## config.mk

```make
export PLATFORM = ihp-sg13g2
export DESIGN_NAME = regfile_mp_sb_flat
export DESIGN_NICKNAME = d
export VERILOG_FILES = /design/src/rtl/regfile_pkg.sv /design/src/rtl/regfile_mp_sb_if.sv /design/src/rtl/regfile_rd_port.sv /design/src/rtl/regfile_mp_sb.sv /design/src/flat_wrapper.sv
export SDC_FILE = /design/constraint.sdc
export NUM_CORES = 1
export LEC_CHECK = 0
export ABC_CLOCK_PERIOD_IN_PS = 2100
export BUFFER_PORTS_ARGS = -buffer_cell sg13g2_buf_2
export CORE_ASPECT_RATIO = 0.75
export CORE_MARGIN = 24
export CORE_UTILIZATION = 55
export DETAILED_ROUTE_END_ITERATION = 7
export PLACE_DENSITY = 0.72
export RECOVER_POWER = 50
export SYNTH_ARGS = -nofsm -noshare
export SYNTH_HDL_FRONTEND = slang
export SYNTH_SLANG_ARGS = --single-unit
```

## constraint.sdc

```tcl
create_clock -name clock -period 2.1 [get_ports clock]
set_input_delay 0.105 -clock clock [delete_from_list [all_inputs] [get_ports clock]]
set_output_delay 0.105 -clock clock [all_outputs]
set_load 0.02 [all_outputs]
```

## src/rtl/regfile_pkg.sv

```systemverilog
// rtl/regfile_pkg.sv - shared register-file widths, types and feature defaults
package regfile_pkg;

  localparam int DATA_W_DEF = 16;
  localparam int ADDR_W_DEF = 3;
  localparam int NREG_DEF   = 2 ** ADDR_W_DEF;
  localparam int NRD_DEF    = 4;
  localparam int NWR_DEF    = 2;

  localparam bit ZERO_R0_DEF = 1'b1;
  localparam bit BYPASS_DEF  = 1'b1;

  typedef logic [ADDR_W_DEF-1:0] reg_addr_t;
  typedef logic [DATA_W_DEF-1:0] reg_data_t;

endpackage

```

## src/rtl/regfile_mp_sb_if.sv

```systemverilog
// rtl/regfile_mp_sb_if.sv - operand-read, writeback and busy-set bundle of the register file
interface regfile_mp_sb_if
  import regfile_pkg::*;
#(
  parameter int DATA_W = DATA_W_DEF,
  parameter int ADDR_W = ADDR_W_DEF,
  parameter int NRD    = NRD_DEF,
  parameter int NWR    = NWR_DEF
);
  localparam int NREG = 2 ** ADDR_W;

  logic [NWR-1:0]        wr_en;
  logic [NWR*ADDR_W-1:0] wr_addr;
  logic [NWR*DATA_W-1:0] wr_data;
  logic [NRD*ADDR_W-1:0] rd_addr;
  logic [NRD*DATA_W-1:0] rd_data;
  logic [NRD-1:0]        rd_busy;
  logic [NWR-1:0]        bs_en;
  logic [NWR*ADDR_W-1:0] bs_addr;
  logic [NREG-1:0]       busy_vec;

  modport master (
    output wr_en, wr_addr, wr_data, rd_addr, bs_en, bs_addr,
    input  rd_data, rd_busy, busy_vec
  );

  modport slave (
    input  wr_en, wr_addr, wr_data, rd_addr, bs_en, bs_addr,
    output rd_data, rd_busy, busy_vec
  );

endinterface

```

## src/rtl/regfile_rd_port.sv

```systemverilog
// rtl/regfile_rd_port.sv - one combinational read port with write-bypass priority mux
module regfile_rd_port
  import regfile_pkg::*;
#(
  parameter int DATA_W  = DATA_W_DEF,
  parameter int ADDR_W  = ADDR_W_DEF,
  parameter int NWR     = NWR_DEF,
  parameter int NREG    = 2 ** ADDR_W,
  parameter bit ZERO_R0 = ZERO_R0_DEF,
  parameter bit BYPASS  = BYPASS_DEF
) (
  input  logic [ADDR_W-1:0]            rd_addr_i,
  input  logic [NREG-1:0][DATA_W-1:0]  regs_i,
  input  logic [NREG-1:0]              busy_i,
  input  logic                         bypass_ok_i,
  input  logic [NWR-1:0]               wr_en_i,
  input  logic [NWR*ADDR_W-1:0]        wr_addr_i,
  input  logic [NWR*DATA_W-1:0]        wr_data_i,
  output logic [DATA_W-1:0]            rd_data_o,
  output logic                         rd_busy_o
);

  always_comb begin
    rd_data_o = regs_i[rd_addr_i];
    rd_busy_o = busy_i[rd_addr_i];
    // Ascending scan so the highest-indexed matching write port ends up selected.
    if (BYPASS && bypass_ok_i) begin
      for (int k = 0; k < NWR; k++) begin
        if (wr_en_i[k] && (wr_addr_i[k*ADDR_W +: ADDR_W] == rd_addr_i)) begin
          rd_data_o = wr_data_i[k*DATA_W +: DATA_W];
          rd_busy_o = 1'b0;
        end
      end
    end
    if (ZERO_R0 && (rd_addr_i == '0)) begin
      rd_data_o = '0;
      rd_busy_o = 1'b0;
    end
  end

endmodule

```

## src/rtl/regfile_mp_sb.sv

```systemverilog
// rtl/regfile_mp_sb.sv - multi-port register file with write bypass and busy scoreboard
module regfile_mp_sb
  import regfile_pkg::*;
#(
  parameter int DATA_W  = DATA_W_DEF,
  parameter int ADDR_W  = ADDR_W_DEF,
  parameter int NRD     = NRD_DEF,
  parameter int NWR     = NWR_DEF,
  parameter bit ZERO_R0 = ZERO_R0_DEF,
  parameter bit BYPASS  = BYPASS_DEF
) (
  input logic            clock,
  input logic            reset,
  regfile_mp_sb_if.slave bus
);

  localparam int NREG = 2 ** ADDR_W;

  logic [NREG-1:0][DATA_W-1:0] regs_q, regs_d;
  logic [NREG-1:0]             busy_q, busy_d;
  logic [NRD-1:0][DATA_W-1:0]  rd_data_w;
  logic [NRD-1:0]              rd_busy_w;

  always_comb begin
    regs_d = regs_q;
    busy_d = busy_q;
    // Port order gives write priority: a later (higher) port overwrites an earlier one.
    for (int k = 0; k < NWR; k++) begin
      if (bus.wr_en[k]) begin
        if (!(ZERO_R0 && (bus.wr_addr[k*ADDR_W +: ADDR_W] == '0))) begin
          regs_d[bus.wr_addr[k*ADDR_W +: ADDR_W]] = bus.wr_data[k*DATA_W +: DATA_W];
        end
        busy_d[bus.wr_addr[k*ADDR_W +: ADDR_W]] = 1'b0;
      end
    end
    // Sets are applied after clears so a fresh dispatch beats a same-cycle writeback.
    for (int k = 0; k < NWR; k++) begin
      if (bus.bs_en[k] && !(ZERO_R0 && (bus.bs_addr[k*ADDR_W +: ADDR_W] == '0))) begin
        busy_d[bus.bs_addr[k*ADDR_W +: ADDR_W]] = 1'b1;
      end
    end
  end

  always_ff @(posedge clock) begin
    if (!reset) begin
      regs_q <= '0;
      busy_q <= '0;
    end else begin
      regs_q <= regs_d;
      busy_q <= busy_d;
    end
  end

  for (genvar j = 0; j < NRD; j++) begin : g_rd
    regfile_rd_port #(
      .DATA_W  (DATA_W),
      .ADDR_W  (ADDR_W),
      .NWR     (NWR),
      .NREG    (NREG),
      .ZERO_R0 (ZERO_R0),
      .BYPASS  (BYPASS)
    ) u_rd_port (
      .rd_addr_i   (bus.rd_addr[j*ADDR_W +: ADDR_W]),
      .regs_i      (regs_q),
      .busy_i      (busy_q),
      .bypass_ok_i (reset),
      .wr_en_i     (bus.wr_en),
      .wr_addr_i   (bus.wr_addr),
      .wr_data_i   (bus.wr_data),
      .rd_data_o   (rd_data_w[j]),
      .rd_busy_o   (rd_busy_w[j])
    );
  end

  assign bus.rd_data  = rd_data_w;
  assign bus.rd_busy  = rd_busy_w;
  assign bus.busy_vec = busy_q;

endmodule

```

## src/flat_wrapper.sv

```systemverilog
// flat-port wrapper written by rule: the top's interface ports become plain ports
module regfile_mp_sb_flat import regfile_pkg::*;
#(
  parameter int DATA_W  = DATA_W_DEF,
  parameter int ADDR_W  = ADDR_W_DEF,
  parameter int NRD     = NRD_DEF,
  parameter int NWR     = NWR_DEF,
  parameter bit ZERO_R0 = ZERO_R0_DEF,
  parameter bit BYPASS  = BYPASS_DEF
)
  (clock, reset, bus_wr_en, bus_wr_addr, bus_wr_data, bus_rd_addr, bus_bs_en, bus_bs_addr, bus_rd_data, bus_rd_busy, bus_busy_vec);
  regfile_mp_sb_if #(.DATA_W(DATA_W), .ADDR_W(ADDR_W), .NRD(NRD), .NWR(NWR)) bus_i ();
  input logic clock;
  input logic reset;
  input wire logic [$bits(bus_i.wr_en)-1:0] bus_wr_en;
  input wire logic [$bits(bus_i.wr_addr)-1:0] bus_wr_addr;
  input wire logic [$bits(bus_i.wr_data)-1:0] bus_wr_data;
  input wire logic [$bits(bus_i.rd_addr)-1:0] bus_rd_addr;
  input wire logic [$bits(bus_i.bs_en)-1:0] bus_bs_en;
  input wire logic [$bits(bus_i.bs_addr)-1:0] bus_bs_addr;
  output wire logic [$bits(bus_i.rd_data)-1:0] bus_rd_data;
  output wire logic [$bits(bus_i.rd_busy)-1:0] bus_rd_busy;
  output wire logic [$bits(bus_i.busy_vec)-1:0] bus_busy_vec;
  assign bus_i.wr_en = bus_wr_en;
  assign bus_i.wr_addr = bus_wr_addr;
  assign bus_i.wr_data = bus_wr_data;
  assign bus_i.rd_addr = bus_rd_addr;
  assign bus_i.bs_en = bus_bs_en;
  assign bus_i.bs_addr = bus_bs_addr;
  assign bus_rd_data = bus_i.rd_data;
  assign bus_rd_busy = bus_i.rd_busy;
  assign bus_busy_vec = bus_i.busy_vec;
  regfile_mp_sb #(.DATA_W(DATA_W), .ADDR_W(ADDR_W), .NRD(NRD), .NWR(NWR), .ZERO_R0(ZERO_R0), .BYPASS(BYPASS)) u_core (.clock(clock), .reset(reset), .bus(bus_i));
endmodule
```

==> flow_metrics.tcl, run 1 <==
set metrics [dict create \
    cts_root_buffer "buf_8" \
    violations "max-fanout violations" \
    synth-main-ff-cell "dfrbpq_1" \
    grt_max_degree 17 \
    wl_mm 66.4 \
    crit_path_end_kind "output port" \
    cts_sinks 120 \
    total_leakage_power_nw 1300 \
    startpoint_type "primary input" \
    place_congestion 0.563 \
    antenna_cells 0 \
    fmax_mhz 530 \
    crit_type "primary input to output port" \
    path_max_fanout 8 \
    gr-total-overflow 0 \
    yosys_warnings 1 \
    setup_viol 0 \
    hold_depth 4 \
    syn_to_final_growth_pct 5.95 \
    drv_slew 0 \
    mostFrequentLayoutCells "mux2_1 (244), buf_1 (226), nor2_1 (178)" \
    fin_setup_tns_ns 0 \
    initial_core_util_pct 56.0 \
    grt_pass1_vias 12500 \
    synth_cells 1600 \
    drt_first_iter_violations 1122 \
    rows 48 \
    clockBufferDepth 3 \
    htree_levels 5 \
    layout_commonest_cell "mux2_1" \
    synthTopCellsByArea "dfrbpq_1 (23%), mux2_1 (18%), mux4_1 (10%)" \
    drive_gt1_share_pct 16.6 \
    grtUsageTotal_pct 12.6 \
    powerDensity_nw_per_um2 308 \
    portBuffers 137 \
    dpl_cell_area_um2 24900 \
    synth-seq-area-share_pct 23.5 \
    path_clk_slew_ns 0.02 \
    period_minus_slack_ns 1.89 \
    die-area_um2 68500 \
    detail_route.drc_violations 0 \
    cts_tree "done" \
    die_y_um 233 \
    final_cell_area_um2 26500 \
    hold_class "primary input to register" \
    r2r_cells 2 \
    maxSlewHeadroom_pct 83.0 \
    hold_viol_final 0 \
    ant_nets 0 \
    cp_data_arrival_time_ns 1.78 \
    nWellTaps 0 \
    hpwl_mm 53.8 \
    grt_first_pass_wirelength_mm 97.8 \
    ys_ff_latch 120 \
    post-route-period-util_pct 89.8 \
    fin_skew_ns 0 \
    cts_resized 0 \
    vias 12600 \
    postCtsHoldBufs 9 \
    drv_cap 0 \
    die_x_um 294 \
    yosys.area.top_type_share_pct 23.5 \
    insertion_delay_ns 0.36 \
    tightest_slew_ns 0.427 \
    drv_fanout 1 \
    routedWlPerCell_um 36.3 \
    status "finished, violations left" \
    pin_count 138 \
    ys_types 35 \
    syn_area_um2 25000 \
    ir_worst_vdd_uv 3560 \
    crit_required_ns 2.00 \
    numCtsBuffers 49 \
    fillCellCount 2355 \
    antenna_found_initial 0 \
    yosysTopAreaCell "dfrbpq_1" \
    core_um2 44700 \
    nets 1885 \
    drt-vias-per-instance 6.89 \
    rsz0062_at_grt "false" \
    first_pass_iters 5 \
    postCtsSetupRepairBufs 0 \
    avgSynthCellArea_um2 15.6 \
]
## through the flow
step / power [W] / hold WS (ns) / utilization [%] / std cells / setup WS, ns
after global routing: 0.00839 / 0.0298 / 59.4 / 1829 / 0.118
final: 0.00817 / 0.0289 / 59.4 / 1829 / 0.213
after floorplan: 0.00456 / 0.195 / - / 1719 / 1.05
after CTS: 0.00813 / 0.00207 / 59.4 / 1829 / 0.321
after detailed placement: 0.00487 / 0.269 / 55.6 / 1763 / 0.324
after global placement: 0.00483 / 0.265 / 55.6 / 1763 / 0.347
## registers in the layout, summed over array words and instances (netlist names)
| name | cells |
|---|---|
| u_core.regs_q | 112 |
| u_core.bus.busy_vec | 8 |
## critical path, cell delays in order
cell	delay, ns
dlygate4sd3_1	0.36
buf_1	0.08
inv_1	0.18
buf_1	0.23
a21o_1	0.14
buf_1	0.26
nor2_1	0.10
nor3_1	0.17
buf_2	0.16
## cells by family (layout without fill, tap and decap cells)
family | count (synthesis) | count (layout) | share of synthesized area, %
AND/OR/NAND/NOR | 612 | 612 | 22.9
buffers and inverters | 380 | 490 | 17.0
multiplexers | 312 | 312 | 28.0
AO/OA/AOI/OAI | 151 | 151 | 7.17
flip-flops | 120 | 120 | 23.5
XOR/XNOR | 24 | 24 | 1.39
other | 1 | 120 | 0.0290
## where the power goes
part	switching, W	internal, W	total, W
Sequential	0.000131	0.00324	0.00337
Clock	0.00101	0.00227	0.00328
Combinational	0.000825	0.000701	0.00153
## Yosys cell counts, types with 3 or more instances
cell	count
a21o_1	4
a21oi_1	69
a21oi_2	4
a221oi_1	70
a22oi_1	4
and2_1	3
and3_1	4
and4_1	4
buf_1	187
buf_16	14
buf_2	41
buf_4	20
buf_8	53
dfrbpq_1	120
inv_1	64
mux2_1	244
mux4_1	68
nand2_1	6
nand2b_1	3
nand3_1	5
nand4_1	9
nor2_1	178
nor2_2	76
nor2b_1	132
nor3_1	145
nor3_2	40
xnor2_1	24
## path summary, 6_finish.rpt
check	start	to	slack, ns
setup / recovery	reset	bus_rd_data[3]	0.21
hold / removal	bus_bs_addr[0]	u_core.bus.busy_vec[4]$_SDFF_PN0_	0.03
setup reg to reg	u_core.bus.busy_vec[2]$_SDFF_PN0_	u_core.bus.busy_vec[2]$_SDFF_PN0_	1.39
hold reg to reg	u_core.bus.busy_vec[0]$_SDFF_PN0_	u_core.bus.busy_vec[0]$_SDFF_PN0_	0.27
## layer usage
metal   up-vias  track usage [%]  wire length (um)  part of all wire [%]
Metal5        -            0.111               317                  0.48
Metal4       33            0.730              3840                   5.8
Metal3      620             22.6             32800                    49
Metal2     5993             27.1             29500                    44
Metal1     5949                -                 -                     -
## layout make-up
class                   count  area (um2)  area share (%)
tie cells                 120         871            3.28
clock buffers              49        1500            5.67
flip-flops and latches    120        5880            22.2
multi-input cells        1099       14900            56.1
inverters                  65         354            1.33
clock inverters             8        43.5           0.164
repair buffers            368        2990            11.3
Note: power is estimated with default switching activity, not from simulation.
==> run 2, diff against run 1 <==
HOLD_SLACK_MARGIN = 0.03   (was unset)
==> flow_metrics.tcl, run 2 (synthesis results as in run 1) <==
set metrics [dict create \
    status "finished, violations left" \
    violations "max-fanout violations" \
    startpoint_type "primary input" \
    setup_viol 0 \
    drv_fanout 1 \
    first_pass_iters 5 \
    crit_path_frequent_cell "buf_1" \
    drive_gt1_share_pct 16.4 \
    ant_nets 0 \
    max_flop_register "u_core.regs_q" \
    drt-vias-per-instance 6.92 \
    cp_num_buf_inv 6 \
    place_congestion 0.563 \
    r2r-start "u_core.bus.busy_vec[6]$_SDFF_PN0_" \
    hpwl_mm 53.8 \
    numCtsBuffers 49 \
    antenna_cells 0 \
    r2r_cells 3 \
    clockBufferDepth 3 \
    grt_pass1_vias 12500 \
    routedWlPerCell_um 36.3 \
    maxSlewHeadroom_pct 83.1 \
    crit_required_ns 2.00 \
    mostFrequentLayoutCells "mux2_1 (244), buf_1 (227), nor2_1 (178)" \
    drv_cap 0 \
    place_ws_ns 0.324 \
    instances_no_fill 1836 \
    powerDensity_nw_per_um2 307 \
    post-route-period-util_pct 90.1 \
    dr_wl_metal3_mm 32.8 \
    initial_core_util_pct 56.0 \
    die_x_um 294 \
    die_y_um 233 \
    ir_worst_vdd_uv 3550 \
    setup_ws_ns 0.209 \
    fmax_mhz 529 \
    die-area_um2 68500 \
    wl_metal2_mm 29.3 \
    cp_slowest_cell "dlygate4sd3_1" \
    drv_slew 0 \
    tightest_slew_ns 0.425 \
    min_from "bus_bs_addr[4]" \
    final_cell_area_um2 26600 \
    vias 12700 \
    rows 48 \
    fillCellCount 2348 \
    largest_register_ff_count 112 \
    r2r_end "u_core.bus.busy_vec[6]$_SDFF_PN0_" \
    slowest_delay_ns 0.36 \
    grt_first_pass_wirelength_mm 97.9 \
    syn_to_final_growth_pct 6.40 \
    fin_setup_tns_ns 0 \
    pin_count 138 \
    drt_first_iter_violations 1137 \
    detail_route.drc_violations 0 \
    gr-total-overflow 0 \
    grt_max_degree 17 \
    dr_wl_metal4_mm 4.13 \
    cts_tree "done" \
    dpl_cell_area_um2 24900 \
    cts_root_buffer "buf_8" \
    core_um2 44700 \
    path_cells "dlygate4sd3_1 > buf_1 > inv_1 > buf_1 > a21o_1 > buf_1 > nor2_1 > nor3_1 > buf_2" \
    path_max_fanout 8 \
    period_minus_slack_ns 1.89 \
    hold_class "primary input to register" \
    fin_hold_ws_ns 0.0565 \
    crit_type "primary input to output port" \
    total_leakage_power_nw 1290 \
    grtUsageTotal_pct 12.6 \
    postCtsSetupRepairBufs 0 \
    dp_cells 1763 \
    layout_commonest_cell "mux2_1" \
    cp_top_family "buffers and inverters" \
    hold_depth 4 \
    nets 1892 \
    wl_mm 66.6 \
    nWellTaps 0 \
    fin_skew_ns 0 \
    path_clk_slew_ns 0.03 \
    insertion_delay_ns 0.37 \
    maxUsedRoutingLayer "Metal5" \
    r2r_slack_ns 1.08 \
    min_to "u_core.bus.busy_vec[1]$_SDFF_PN0_" \
    cp_data_arrival_time_ns 1.79 \
    crit_path_end_kind "output port" \
    htree_levels 5 \
    antenna_found_initial 0 \
    cts_sinks 120 \
    rsz0062_at_grt "false" \
    hold_viol_final 0 \
    portBuffers 137 \
]
-- run 2: cell types whose count changed in the layout (fill, tap and decap cells not counted), sizes merged --
cell and delta:
dlygate4sd3 +7
-- run 2: worst max-delay path by stage --
| stage | startpoint | end | slack [ns] | cells after the start |
|---|---|---|---|---|
| 2_1_floorplan | bus_rd_addr[6] | bus_rd_data[36] | 1.05 | 9 |
| 3_3_place_gp | bus_rd_addr[10] | bus_rd_data[61] | 0.35 | 11 |
| 3_5_place_dp | bus_rd_addr[10] | bus_rd_data[61] | 0.32 | 11 |
| 4_1_cts | reset | bus_rd_data[4] | 0.32 | 9 |
| 5_1_grt | reset | bus_rd_data[3] | 0.12 | 9 |
| 6_report | reset | bus_rd_data[3] | 0.21 | 9 |
-- run 2: power breakdown --
part	switching, W	internal, W
clock network	0.00102	0.00227
registers	0.000132	0.00324
logic	0.000825	0.000708
total	0.00197	0.00621
-- run 2: layout make-up --
type	count	area, um2	share of cell area (%)
Multi-Input combinational cell	1099	14900	55.8
Clock inverter	8	43.5	0.164
Clock buffer	49	1500	5.65
Timing Repair Buffer	375	3110	11.7
Inverter	65	354	1.33
Tie cell	120	871	3.27
Sequential cell	120	5880	22.1
-- run 2: through the flow --
stage / util [%] / power, W
floorplan: - / 0.00456
global placement: 55.6 / 0.00483
detailed placement: 55.6 / 0.00487
CTS: 59.7 / 0.00814
global route: 59.6 / 0.00840
finish: 59.6 / 0.00819
-- run 2: tightest hold or removal path, delay by kind of cell --
kind                   cells  cell delay, ns
AND/OR/NAND/NOR            1            0.04
buffers and inverters      1            0.07
AO/OA/AOI/OAI              2            0.18
-- run 2: timing repair --
item / CTS / global route
hold buffers: 16 / 0
hold endpoints to repair: 12 / 0
resized for setup: 0 / 0
endpoints found under the setup margin: 0 / 0
-- run 2: per-layer routing --
| layer | vias to the layer above | track usage, % |
|---|---|---|
| Metal4 | 30 | 0.736 |
| Metal2 | 6062 | 27.2 |
| Metal3 | 662 | 22.6 |
| Metal1 | 5956 | - |
| Metal5 | - | 0.111 |
